==> src/rtl/demux_pkg.sv <==
// demux_pkg
// Shared definitions for the 1-to-2 packet stream demultiplexer:
//   - default payload width and per-port buffer depth
//   - routing FSM state encoding
//   - width of the per-port delivered-packet counters
package demux_pkg;

  localparam int DATA_W_DEF = 32;
  localparam int DEPTH_DEF  = 2;
  localparam int PKT_CNT_W  = 16;

  // state  | meaning
  // IDLE   | between packets; next accepted beat is a first beat
  // ROUTE0 | mid-packet, beats go to port 0 until s_last
  // ROUTE1 | mid-packet, beats go to port 1 until s_last
  typedef enum logic [1:0] {
    IDLE   = 2'd0,
    ROUTE0 = 2'd1,
    ROUTE1 = 2'd2
  } state_t;

endpackage

==> src/rtl/demux_fifo.sv <==
// demux_fifo
// Per-port output buffer holding {last, data} entries. Occupancy is tracked
// with an explicit count so full/empty need no extra pointer bit, and both
// pointers wrap at DEPTH (DEPTH need not be a power of two).
// Ports:
//   clk, rst_n       clock, asynchronous active-low reset
//   push             write push_data/push_last (ignored when full)
//   push_data/last   entry to write
//   pop              drop head entry (ignored when empty)
//   head_data/last   head entry, forced to 0 while empty
//   full, empty      occupancy flags
module demux_fifo
  import demux_pkg::*;
#(
  parameter int DATA_W = DATA_W_DEF,
  parameter int DEPTH  = DEPTH_DEF
) (
  input  logic              clk,
  input  logic              rst_n,
  input  logic              push,
  input  logic [DATA_W-1:0] push_data,
  input  logic              push_last,
  input  logic              pop,
  output logic [DATA_W-1:0] head_data,
  output logic              head_last,
  output logic              full,
  output logic              empty
);

  localparam int PTR_W = $clog2(DEPTH);
  localparam int CNT_W = $clog2(DEPTH + 1);
  localparam logic [PTR_W-1:0] LAST_PTR = PTR_W'(DEPTH - 1);
  localparam logic [CNT_W-1:0] FULL_CNT = CNT_W'(DEPTH);

  logic [DATA_W:0]    mem [DEPTH];
  logic [PTR_W-1:0]   wr_ptr;
  logic [PTR_W-1:0]   rd_ptr;
  logic [CNT_W-1:0]   count;
  logic               do_push;
  logic               do_pop;
  logic [DATA_W:0]    head_entry;

  assign full    = (count == FULL_CNT);
  assign empty   = (count == '0);
  assign do_push = push & ~full;
  assign do_pop  = pop & ~empty;

  function automatic logic [PTR_W-1:0] next_ptr(input logic [PTR_W-1:0] p);
    return (p == LAST_PTR) ? '0 : p + 1'b1;
  endfunction

  // Storage carries no reset; stale entries are hidden by the empty gating
  // on the head outputs below.
  always_ff @(posedge clk) begin
    if (do_push) begin
      mem[wr_ptr] <= {push_last, push_data};
    end
  end

  always_ff @(posedge clk or negedge rst_n) begin
    if (!rst_n) begin
      wr_ptr <= '0;
      rd_ptr <= '0;
      count  <= '0;
    end else begin
      if (do_push) begin
        wr_ptr <= next_ptr(wr_ptr);
      end
      if (do_pop) begin
        rd_ptr <= next_ptr(rd_ptr);
      end
      case ({do_push, do_pop})
        2'b10:   count <= count + 1'b1;
        2'b01:   count <= count - 1'b1;
        default: count <= count;
      endcase
    end
  end

  assign head_entry = mem[rd_ptr];
  assign head_data  = empty ? '0   : head_entry[DATA_W-1:0];
  assign head_last  = empty ? 1'b0 : head_entry[DATA_W];

endmodule

==> src/rtl/demux1to2_stream.sv <==
// demux1to2_stream
// Routes whole packets from one valid/ready input stream to one of two
// output streams. The destination is s_sel on the first accepted beat and
// is held until the beat carrying s_last is accepted. Each output has its
// own buffer so a stalled port never blocks the other from draining.
// Ports:
//   clk, rst_n               clock, asynchronous active-low reset
//   s_valid/ready/data/last  input stream
//   s_sel                    destination of a packet (first beat only)
//   m0_* / m1_*              output streams, valid = buffer non-empty
//   pkt_cnt0 / pkt_cnt1      wrapping count of packets delivered per port
module demux1to2_stream
  import demux_pkg::*;
#(
  parameter int DATA_W = DATA_W_DEF,
  parameter int DEPTH  = DEPTH_DEF
) (
  input  logic                 clk,
  input  logic                 rst_n,
  input  logic                 s_valid,
  output logic                 s_ready,
  input  logic [DATA_W-1:0]    s_data,
  input  logic                 s_last,
  input  logic                 s_sel,
  output logic                 m0_valid,
  input  logic                 m0_ready,
  output logic [DATA_W-1:0]    m0_data,
  output logic                 m0_last,
  output logic                 m1_valid,
  input  logic                 m1_ready,
  output logic [DATA_W-1:0]    m1_data,
  output logic                 m1_last,
  output logic [PKT_CNT_W-1:0] pkt_cnt0,
  output logic [PKT_CNT_W-1:0] pkt_cnt1
);

  state_t state;
  logic   run;
  logic   target;
  logic   accept;
  logic   push0;
  logic   push1;
  logic   pop0;
  logic   pop1;
  logic   full0;
  logic   full1;
  logic   empty0;
  logic   empty1;

  // Mid-packet the target is locked by the state; between packets the
  // current s_sel decides which buffer's space gates s_ready.
  always_comb begin
    target = 1'b0;
    case (state)
      ROUTE0:  target = 1'b0;
      ROUTE1:  target = 1'b1;
      default: target = s_sel;
    endcase
  end

  // run holds s_ready low through reset and until the first edge after
  // release. Readiness looks only at buffer space, never at mX_ready.
  assign s_ready = run & (target ? ~full1 : ~full0);
  assign accept  = s_valid & s_ready;
  assign push0   = accept & ~target;
  assign push1   = accept & target;

  assign m0_valid = ~empty0;
  assign m1_valid = ~empty1;
  assign pop0     = m0_valid & m0_ready;
  assign pop1     = m1_valid & m1_ready;

  always_ff @(posedge clk or negedge rst_n) begin
    if (!rst_n) begin
      state    <= IDLE;
      run      <= 1'b0;
      pkt_cnt0 <= '0;
      pkt_cnt1 <= '0;
    end else begin
      run <= 1'b1;
      if (accept) begin
        case (state)
          IDLE: begin
            // single-beat packets never leave IDLE
            if (!s_last) begin
              state <= s_sel ? ROUTE1 : ROUTE0;
            end
          end
          ROUTE0, ROUTE1: begin
            if (s_last) begin
              state <= IDLE;
            end
          end
          default: state <= IDLE;
        endcase
      end
      if (pop0 && m0_last) begin
        pkt_cnt0 <= pkt_cnt0 + 1'b1;
      end
      if (pop1 && m1_last) begin
        pkt_cnt1 <= pkt_cnt1 + 1'b1;
      end
    end
  end

  demux_fifo #(
    .DATA_W (DATA_W),
    .DEPTH  (DEPTH)
  ) u_fifo0 (
    .clk       (clk),
    .rst_n     (rst_n),
    .push      (push0),
    .push_data (s_data),
    .push_last (s_last),
    .pop       (pop0),
    .head_data (m0_data),
    .head_last (m0_last),
    .full      (full0),
    .empty     (empty0)
  );

  demux_fifo #(
    .DATA_W (DATA_W),
    .DEPTH  (DEPTH)
  ) u_fifo1 (
    .clk       (clk),
    .rst_n     (rst_n),
    .push      (push1),
    .push_data (s_data),
    .push_last (s_last),
    .pop       (pop1),
    .head_data (m1_data),
    .head_last (m1_last),
    .full      (full1),
    .empty     (empty1)
  );

endmodule

==> config.mk <==
export PLATFORM = ihp-sg13g2
export DESIGN_NAME = demux1to2_stream
export DESIGN_NICKNAME = d
export VERILOG_FILES = /design/src/rtl/demux_pkg.sv /design/src/rtl/demux_fifo.sv /design/src/rtl/demux1to2_stream.sv
export SDC_FILE = /design/constraint.sdc
export NUM_CORES = 1
export LEC_CHECK = 0
export ABC_AREA = 1
export BUFFER_PORTS_ARGS = -buffer_cell sg13g2_buf_4
export CAP_MARGIN = 15
export CORE_MARGIN = 30
export CORE_UTILIZATION = 50
export CTS_CLUSTER_DIAMETER = 150
export DETAILED_ROUTE_END_ITERATION = 6
export PLACE_DENSITY = 0.74
export SLEW_MARGIN = 20
export SYNTH_ARGS = -nofsm -noshare
export SYNTH_HDL_FRONTEND = slang
export SYNTH_SLANG_ARGS = --single-unit
==> constraint.sdc <==
create_clock -name clk -period 3.5 [get_ports clk]
set_input_delay 0.35 -clock clk [delete_from_list [all_inputs] [get_ports clk]]
set_output_delay 0.35 -clock clk [all_outputs]
set_load 0.1 [all_outputs]
==> flow_summary_export.csv, run 1 <==
group,metric,value,unit
sta,fin_setup_tns,0,ns
detailed_routing,routed_wl,28.3,mm
sta,setup_ws,1.45,ns
run_status,failed_checks,"fanout limit",
worst_setup_path,crit_chain,"buf_1, buf_1, buf_1, buf_1, o21ai_1, a21oi_1, buf_4",
clock_network,postCtsHoldBufs,0,
run_status,status,"complete, but fails checks",
clock_network,cts_resized,0,
die,die_x,231,µm
worst_setup_path,r2r-end,"u_fifo0.mem[1][17]",
placement,dpl_worst_slack,1.50,ns
worst_setup_path,worst_r2r_path_depth,13,
detailed_routing,antenna_left,0,
clock_network,tritoncts,"built",
worst_setup_path,cp.depth,7,
detailed_routing,drt-initial-drc-count,297,
clock_network,clk_pin_slew_worst_paths,0.03,ns
cells_and_area,drive_above_1_share,16.8,%
detailed_routing,vias_per_cell,5.14,
global_routing,grt_pass1_wl,44.0,mm
sta,worst_slew_pin_slew,0.255,ns
worst_setup_path,cp_num_buf_inv,5,
cells_and_area,final_nets,1267,
sta,rsz0062_at_grt,"no",
detailed_routing,via_count,6379,
worst_setup_path,crit_family,"buffers and inverters",
global_routing,grt_max_degree,17,
detailed_routing,drc,0,
worst_setup_path,max_stage_delay,0.22,ns
hold_path,hold_path_end,"u_fifo0.mem[1][12]",
die,initial_core_util,50.4,%
worst_setup_path,worstPathArrival,1.70,ns
worst_setup_path,cp_max_fo,8,
worst_setup_path,worstPathRequired,3.15,ns
sta,period_minus_slack,2.05,ns
cells_and_area,area_growth,30.5,%
worst_setup_path,worst_setup_path_end_kind,"primary output",
clock_network,clk_latency,0.37,ns
detailed_routing,drtPass1Iterations,4,
sta,setup_viol,0,
synth,avgSynthCellArea,16.6,µm²
synth,synth_top_flop_cell,"dfrbpq_1",
placement,routabilityCongestion,0.532,
power_and_ir_drop,vdd_drop_max,17900,µV
worst_setup_path,worst-setup-path-type,"reg2out",
global_routing,grt.total_usage,7.04,%
synth,yosysTopAreaCell,"dfrbpq_1",
global_routing,overflow,0,
synth,synth_cell_types,29,
sta,slew-limit-headroom,89.8,%
hold_path,hold_path.startpoint,"s_data[12]",
synth,ys_ff_latch,175,
cells_and_area,n_antenna_cell,0,
hold_path,hold_class,"in2reg",
power_and_ir_drop,leakagePower,751,nW
clock_network,clk_path_buf_depth,3,
placement,portBuffers,139,
sta,skew,0.00521,ns
worst_setup_path,crit_top_cell,"buf_1",
clock_network,htreeDepth,5,
sta,hold_viol,0,
sta,fmax,0.488,GHz
global_routing,grt_pass1_vias,6641,
global_routing,antenna_found_initial,0,
worst_setup_path,setup.worst_path.start_class,"flop",
detailed_routing,metal2_length,15.6,mm
worst_setup_path,cpMaxStageDelayCell,"dfrbpq_1",
die,rows,45,
die,die_h,231,µm
synth,yosysSeqAreaShare,58.5,%
power_and_ir_drop,power.density,559,nW/µm²
clock_network,cts_setup_buffers,0,
flow_run,drv_cap,0,
synth,synthesis.area,14700,µm²
die,n_tap_cell,0,
die,dieArea,53500,µm²
worst_setup_path,rr_startpoint,"state[0]",
die,coreArea,29100,µm²
detailed_routing,wl_per_cell,22.8,µm
placement,place_hpwl,22.4,mm
detailed_routing,wl_metal4,327,µm
synth,synthesis.instances,884,
synth,ys_warn_count,1,
synth,yosys-top-cells-area,"dfrbpq_1 (58%), o21ai_1 (10%), nand2_1 (6.5%)",
synth,synthDominantCellAreaShare,58.5,%
hold_path,hold_depth,3,
sta,fin_crit_sh,58.5,%
clock_network,clock-sinks,175,
detailed_routing,wl_metal3,12.4,mm
clock_network,numCtsBuffers,49,
clock_network,root_buffer,"buf_8",
sta,drv_fanout,1,
die,ios,140,
worst_setup_path,reg2reg_slack,1.66,ns
sta,slew_violations,0,
## cells in the mapped netlist, types with 5 or more instances
cell      instances
dfrbpq_1        175
o21ai_1         166
nand2_1         131
inv_1           124
a21oi_1         103
nor2_1           45
xnor2_1          26
buf_1            23
nand3_1          12
buf_4            11
buf_8            10
nor3_1            8
xor2_1            8
buf_2             6
nand2_2           5
## sequential cells by signal, summed over array words and instances, names as in the netlist
| name | count |
|---|---|
| u_fifo0.rd_ptr | 1 |
| run | 1 |
| pkt_cnt1 | 16 |
| u_fifo0.wr_ptr | 1 |
| u_fifo0.mem | 66 |
| u_fifo1.rd_ptr | 1 |
| u_fifo1.count | 2 |
| state | 2 |
| u_fifo0.count | 2 |
| u_fifo1.wr_ptr | 1 |
| pkt_cnt0 | 16 |
| u_fifo1.mem | 66 |
## worst max path at each step
| stage | from | to | slack (ns) |
|---|---|---|---|
| after floorplan | u_fifo0.count[0] | m0_data[22] | 1.59 |
| after global placement | s_sel | u_fifo0.mem[1][20] | 1.57 |
| after detailed placement | s_sel | u_fifo0.mem[1][17] | 1.50 |
| after CTS | u_fifo1.count[0] | m1_data[10] | 1.39 |
| after global routing | u_fifo1.rd_ptr | m1_data[29] | 1.25 |
| final | u_fifo1.rd_ptr | m1_data[25] | 1.45 |
## power by group
group,internal [mW],switching (mW)
logic,1.16,3.34
registers,3.87,0.300
clock network,1.37,0.641
total,6.40,4.28
## worst register-to-register path: stages (launching register included)
cell and delay, ns:
dfrbpq_1 0.22, inv_4 0.05, nand2_2 0.04, a21oi_2 0.08, inv_2 0.05, o21ai_1 0.08
nor3_2 0.14, nand2_2 0.14, nor2b_2 0.17, buf_1 0.23, buf_1 0.19, buf_1 0.18
nand2_1 0.08, o21ai_1 0.05
## cell families after synthesis
logic type	Yosys count	synth area share (%)
flops	175	58.5
compound gates	271	16.8
simple gates	225	12.2
other cells	1	0.0495
xor+xnor	34	3.37
buf+inv	178	9.04
## routing by layer
metal	track usage (%)	up-vias	share of wire [%]
Metal2	17.8	2775	55
Metal5	0	-	0
Metal4	0	0	1.2
Metal3	11.1	64	44
Metal1	-	3540	-
## area by class of cell
type	instances	area (µm²)
Fill cell	1461	9940
Sequential cell	175	8570
Multi-Input combinational cell	530	4750
Timing Repair Buffer	211	2540
Clock buffer	49	1500
Tie cell	133	965
Inverter	128	708
Clock inverter	15	81.6
## cells in the final DEF, fill, tap and decap left out, types with 26 or more instances in the layout
cell type,n
nand2_1,131
dfrbpq_1,175
inv_1,139
buf_8,33
xnor2_1,26
buf_1,72
o21ai_1,166
buf_4,139
nor2_1,45
tiehi,133
a21oi_1,103
## metrics by stage
stage	hold slack, ns	area, µm²	utilization [%]	instances	power [mW]
final	0.142	19100	65.8	1241	10.7
after detailed placement	0.274	17500	60.3	1177	8.73
after CTS	0.113	19100	65.8	1241	10.8
after floorplan	0.267	15600	-	1016	7.45
after global routing	0.114	19100	65.8	1241	11.2
after global placement	0.273	17500	60.3	1177	8.66
(Power assumes the default switching activity.)
==> run 2: changes to the inputs <==
ABC_AREA = 0   (was 1)
PLACE_DENSITY = 0.77   (was 0.74)
clock period = 1.7 ns   (was 3.5 ns; I/O delays follow)
==> run 2 against run 1 <==
  * The flow still finishes with violations (fanout limit)
  * Sequential share of layout area is 1.9 points lower
  * Clock skew hardly changed
  * Sequential cell count stayed put
  * Critical path type unchanged
  * Largest power group is now registers
  * Highest routed layer unchanged
==> flow_summary_export.csv, run 2 <==
group,metric,value,unit
clock_network,numCtsBuffers,49,
synth,ys_ff_latch,175,
sta,fin_setup_tns,0,ns
global_routing,antenna_found_initial,0,
global_routing,grt_max_degree,17,
run_status,status,"complete, but fails checks",
worst_setup_path,rr_startpoint,"state[0]",
global_routing,overflow,0,
die,initial_core_util,50.6,%
die,die_x,232,µm
power_and_ir_drop,power.density,974,nW/µm²
power_and_ir_drop,total_power,19.4,mW
worst_setup_path,worst-setup-path-type,"reg2out",
placement,place_hpwl,22.0,mm
sta,whs,0.0241,ns
synth,synthesis.instances,691,
sta,skew,0.00488,ns
sta,period_minus_slack,1.56,ns
sta,slew-limit-headroom,87.2,%
sta,slew_violations,0,
cells_and_area,area_growth,35.2,%
worst_setup_path,cpMaxStageDelayCell,"dfrbpq_2",
clock_network,clk_pin_slew_worst_paths,0.03,ns
flow_run,drv_cap,0,
clock_network,clock-sinks,175,
synth,synth_top_flop_cell,"dfrbpq_1",
die,dieArea,53700,µm²
worst_setup_path,worstPathRequired,1.53,ns
clock_network,htreeDepth,5,
clock_network,clk_latency,0.37,ns
detailed_routing,via_count,5678,
synth,ys_warn_count,1,
global_routing,grt.total_usage,7.12,%
die,die_h,232,µm
placement,portBuffers,139,
detailed_routing,drc,0,
detailed_routing,drtPass1Iterations,4,
synth,synth_commonest_cells,"dfrbpq_1 (175), mux2_1 (134), nand2_1 (78)",
sta,worst_slew_pin_slew,0.321,ns
global_routing,grt_pass1_wl,44.3,mm
worst_setup_path,cp_max_fo,8,
synth,synth_most_common_cell,"dfrbpq_1",
sta,fmax,0.640,GHz
run_status,failed_checks,"fanout limit",
sta,drv_fanout,1,
sta,setup_viol,0,
detailed_routing,wl_per_cell,26.6,µm
synth,synth_cell_types,35,
sta,fin_crit_sh,91.9,%
clock_network,tritoncts,"built",
hold_path,hold_path.startpoint,"s_last",
placement,routabilityCongestion,0.537,
detailed_routing,antenna_left,0,
global_routing,grt_pass1_vias,6201,
detailed_routing,drt-initial-drc-count,192,
worst_setup_path,critPathLaunch,"u_fifo0.rd_ptr",
power_and_ir_drop,leakagePower,753,nW
synth,yosys-top-cells-area,"dfrbpq_1 (58%), mux2_1 (16%), a21oi_1 (4.2%)",
die,coreArea,29100,µm²
synth,synthesis.area,14800,µm²
detailed_routing,routed_wl,28.9,mm
worst_setup_path,crit_top_cell,"buf_2",
synth,synthDominantCellAreaShare,58.1,%
synth,yosysSeqAreaShare,58.1,%
worst_setup_path,max_stage_delay,0.24,ns
cells_and_area,final_nets,1109,
clock_network,root_buffer,"buf_8",
worst_setup_path,crit_chain,"buf_2, buf_1, buf_2, nand2_1, a21oi_1, buf_8",
cells_and_area,n_antenna_cell,0,
worst_setup_path,worstPathArrival,1.39,ns
die,n_tap_cell,0,
cells_and_area,layout_commonest_cell,"dfrbpq_1",
detailed_routing,vias_per_cell,5.24,
synth,yosysTopAreaCell,"dfrbpq_1",
worst_setup_path,worst_setup_path_end_kind,"primary output",
die,ios,140,
clock_network,clk_path_buf_depth,3,
die,rows,45,
cells_and_area,final_core_util,68.5,%
cells_and_area,stdcell_count,1083,
cells_and_area,final_cell_mix,"dfrbpq_1 (174), buf_4 (138), mux2_1 (134)",
placement,dpl.cell_count,983,
power_and_ir_drop,vdd_drop_max,12300,µV
sta,hold_viol,0,
hold_path,hold_class,"in2reg",
cells_and_area,largestRegisters,"u_fifo0.mem: 66 flops, u_fifo1.mem: 66 flops",
synth,avgSynthCellArea,21.4,µm²
cells_and_area,drive_above_1_share,20.3,%
worst_setup_path,setup.worst_path.start_class,"flop",
clock_network,cts_setup_buffers,0,
[run 2: path summary, 6_finish.rpt]
check / end / slack (ns) / cells past startpoint
max: m0_data[16] / 0.14 / 6
min in group asynchronous: pkt_cnt0[4] / 0.39 / 2
min: u_fifo1.mem[0][32] / 0.02 / 2
max reg2reg: u_fifo0.mem[1][20] / 0.27 / 7
min reg2reg: pkt_cnt0[15] / 0.28 / 1
max in group asynchronous: u_fifo1.rd_ptr / 0.81 / 4
[run 2: cell families after synthesis]
kind of cell	share of synthesized area, %
flops	58.1
compound gates	4.98
mux	16.5
xor+xnor	3.54
other cells	0.0492
simple gates	12.4
buf+inv	4.46
[run 2: cell type report]
cell class	instances	area (µm²)
inverter	10	56.2
clock buffer	49	1500
timing repair buffer	241	3250
sequential	175	8570
fill	1284	9190
clock inverter	15	81.6
multi-input combinational	460	5520
tie	133	965
[run 2: through the flow]
| step | worst slack (ns) | area (µm²) |
|---|---|---|
| finish | 0.137 | 20000 |
| global route | -0.0195 | 20000 |
| CTS | 0.0212 | 19900 |
| detailed placement | 0.219 | 17700 |
| global placement | 0.246 | 17700 |
| floorplan | 0.124 | 15700 |
[run 2: routing by layer]
| layer | vias up | wire, µm | track usage (%) |
|---|---|---|---|
| Metal3 | 70 | 12800 | 11.6 |
| Metal2 | 2478 | 15600 | 17.4 |
| Metal4 | 0 | 523 | 0.0804 |
| Metal1 | 3130 | - | - |
| Metal5 | - | 0 | 0 |
[run 2: timing repair]
| item | in CTS | in global routing |
|---|---|---|
| setup endpoints to repair | 14 | 24 |
| cloned | 0 | 0 |
| hold endpoints to repair | 107 | 0 |
| gates resized for setup | 2 | 13 |
| hold buffers | 36 | 0 |
[run 2: critical path, delay by kind of cell, from the launching register on]
family                 cells  cell delay [ns]
AO/OA/AOI/OAI              1             0.14
buffers and inverters      4             0.58
flip-flops                 1             0.24
AND/OR/NAND/NOR            1             0.06
[run 2: where the power goes]
group | switching [mW] | internal [mW]
Clock | 1.33 | 2.82
Sequential | 0.665 | 7.94
Combinational | 4.18 | 2.50
Total | 6.17 | 13.3
==> run 3: changes to the inputs <==
REMOVE_ABC_BUFFERS = 1   (was unset)
==> run 3 against run 2 <==
  * The flow still finishes with violations (fanout limit)
  * First-iteration DRC count is 15% lower
  * Register-to-register slack lost 0.08 ns
  * Clock skew fell by 0.00056 ns
  * Sequential cell count is the same
  * Combinational power decreased by 0.6%
  * Highest routed layer unchanged
==> flow_summary_export.csv, run 3 (same netlist as run 2, synthesis figures left out) <==
group,metric,value,unit
cells_and_area,final_nets,1112,
global_routing,overflow,0,
placement,dpl_worst_slack,0.171,ns
die,die_h,232,µm
die,dieArea,53700,µm²
power_and_ir_drop,vdd_drop_max,12100,µV
worst_setup_path,worst-setup-path-type,"reg2out",
flow_run,drv_cap,0,
detailed_routing,drtPass1Iterations,4,
placement,routabilityCongestion,0.557,
sta,period_minus_slack,1.55,ns
sta,setup_viol,0,
power_and_ir_drop,pwr-share-comb,34.2,%
die,n_tap_cell,0,
power_and_ir_drop,swShare,31.9,%
worst_setup_path,cp_max_fo,8,
power_and_ir_drop,clockPowerShare,21.4,%
hold_path,hold_class,"in2reg",
global_routing,grt_pass1_vias,6169,
detailed_routing,wl_metal3,13.4,mm
worst_setup_path,worstPathRequired,1.53,ns
worst_setup_path,worst_setup_path_end_kind,"primary output",
run_status,status,"complete, but fails checks",
detailed_routing,vias_per_cell,5.26,
die,die_x,232,µm
die,ios,140,
die,rows,45,
sta,setup_ws,0.150,ns
detailed_routing,wl_metal4,391,µm
run_status,failed_checks,"fanout limit",
detailed_routing,wl_per_cell,26.4,µm
clock_network,clock-sinks,175,
power_and_ir_drop,power.density,975,nW/µm²
detailed_routing,antenna_left,0,
die,initial_core_util,50.6,%
sta,worst_slew_pin_slew,0.336,ns
clock_network,htreeDepth,5,
worst_setup_path,critPathLaunch,"u_fifo1.count[0]",
detailed_routing,routed_wl,28.7,mm
sta,fmax,0.645,GHz
cells_and_area,final_cell_mix,"dfrbpq_1 (173), buf_4 (140), mux2_1 (134)",
cells_and_area,area_growth,34.7,%
global_routing,antenna_found_initial,0,
placement,portBuffers,139,
power_and_ir_drop,seqPwrFrac,44.3,%
hold_path,hold_path.startpoint,"s_valid",
sta,slew-limit-headroom,86.6,%
clock_network,tritoncts,"built",
power_and_ir_drop,leakagePower,753,nW
detailed_routing,drc,0,
power_and_ir_drop,p_switching,6.18,mW
global_routing,grt_pass1_wl,43.9,mm
clock_network,root_buffer,"buf_8",
sta,rsz0062_at_grt,"no",
clock_network,clk_pin_slew_worst_paths,0.03,ns
detailed_routing,via_count,5716,
placement,place_hpwl,22.0,mm
clock_network,clk_path_buf_depth,3,
worst_setup_path,rr_startpoint,"state[0]",
sta,whs,0.0396,ns
cells_and_area,drive_above_1_share,20.4,%
clock_network,numCtsBuffers,49,
detailed_routing,drt-initial-drc-count,163,
sta,hold_viol,0,
sta,fin_crit_sh,91.2,%
detailed_routing,metal2_length,14.9,mm
sta,slew_violations,0,
cells_and_area,n_antenna_cell,0,
cells_and_area,largestRegisters,"u_fifo0.mem: 66 flops, u_fifo1.mem: 66 flops",
cells_and_area,layout_commonest_cell,"dfrbpq_1",
worst_setup_path,worstPathArrival,1.38,ns
global_routing,grt_max_degree,17,
sta,skew,0.00432,ns
sta,drv_fanout,1,
power_and_ir_drop,p_int,13.2,mW
global_routing,grt.total_usage,7.12,%
clock_network,clk_latency,0.37,ns
die,coreArea,29100,µm²
worst_setup_path,setup.worst_path.start_class,"flop",
==> run 3: final timing paths <==
kind                                     endpoint  slack [ns]  depth (start not counted)
worst min-delay path               u_fifo0.wr_ptr        0.04                          3
worst min register to register       pkt_cnt0[15]        0.28                          1
min in group asynchronous             pkt_cnt1[6]        0.38                          2
worst max register to register  u_fifo0.mem[1][9]        0.19                          7
max in group asynchronous             pkt_cnt0[7]        0.94                          4
worst max-delay path                  m1_data[23]        0.15                          5
==> run 3: what timing repair did <==
action                     CTS  global route
setup endpoints to repair   13            30
hold endpoints to repair   123             1
setup buffers                0             0
hold buffers                36             1
gates resized for setup      3             8
pin swaps                    0             0
==> run 3: layer usage <==
metal / global-route usage (%) / share of wire (%)
Metal5: 0 / 0
Metal4: 0.169 / 1.4
Metal3: 12.1 / 47
Metal2: 16.7 / 52
==> run 3: per-stage QoR <==
| stage | area [µm²] | power (mW) | utilization (%) | cells | TNS, ns |
|---|---|---|---|---|---|
| after global placement | 17700 | 15.1 | 60.6 | 985 | 0 |
| final | 19900 | 19.4 | 68.2 | 1086 | 0 |
| after global routing | 19900 | 20.2 | 68.2 | 1086 | 0 |
| after floorplan | 15100 | 13.4 | - | 778 | -29.76 |
| after detailed placement | 17700 | 15.2 | 60.6 | 985 | 0 |
| after CTS | 19800 | 19.5 | 68.1 | 1085 | 0 |
==> run 3: critical path, stage by stage, from the launching register on <==
cell      delay (ns)
dfrbpq_1        0.20
nor2_1          0.16
buf_1           0.16
buf_1           0.23
a21oi_1         0.09
buf_4           0.16
==> run 3: power by group through the flow <==
stage | registers, mW | logic [mW] | clock network [mW]
finish | 8.60 | 6.64 | 4.15
global route | 8.75 | 7.07 | 4.38
CTS | 8.61 | 6.67 | 4.20
detailed placement | 8.65 | 6.58 | 0
global placement | 8.61 | 6.51 | 0
floorplan | 8.79 | 4.57 | 0
==> run 3: layout make-up <==
cell class / instances / area [µm²]
tie: 133 / 965
clock buffer: 49 / 1500
fill: 1299 / 9260
multi-input combinational: 460 / 5520
sequential: 175 / 8580
clock inverter: 15 / 81.6
inverter: 10 / 56.2
timing repair buffer: 244 / 3180
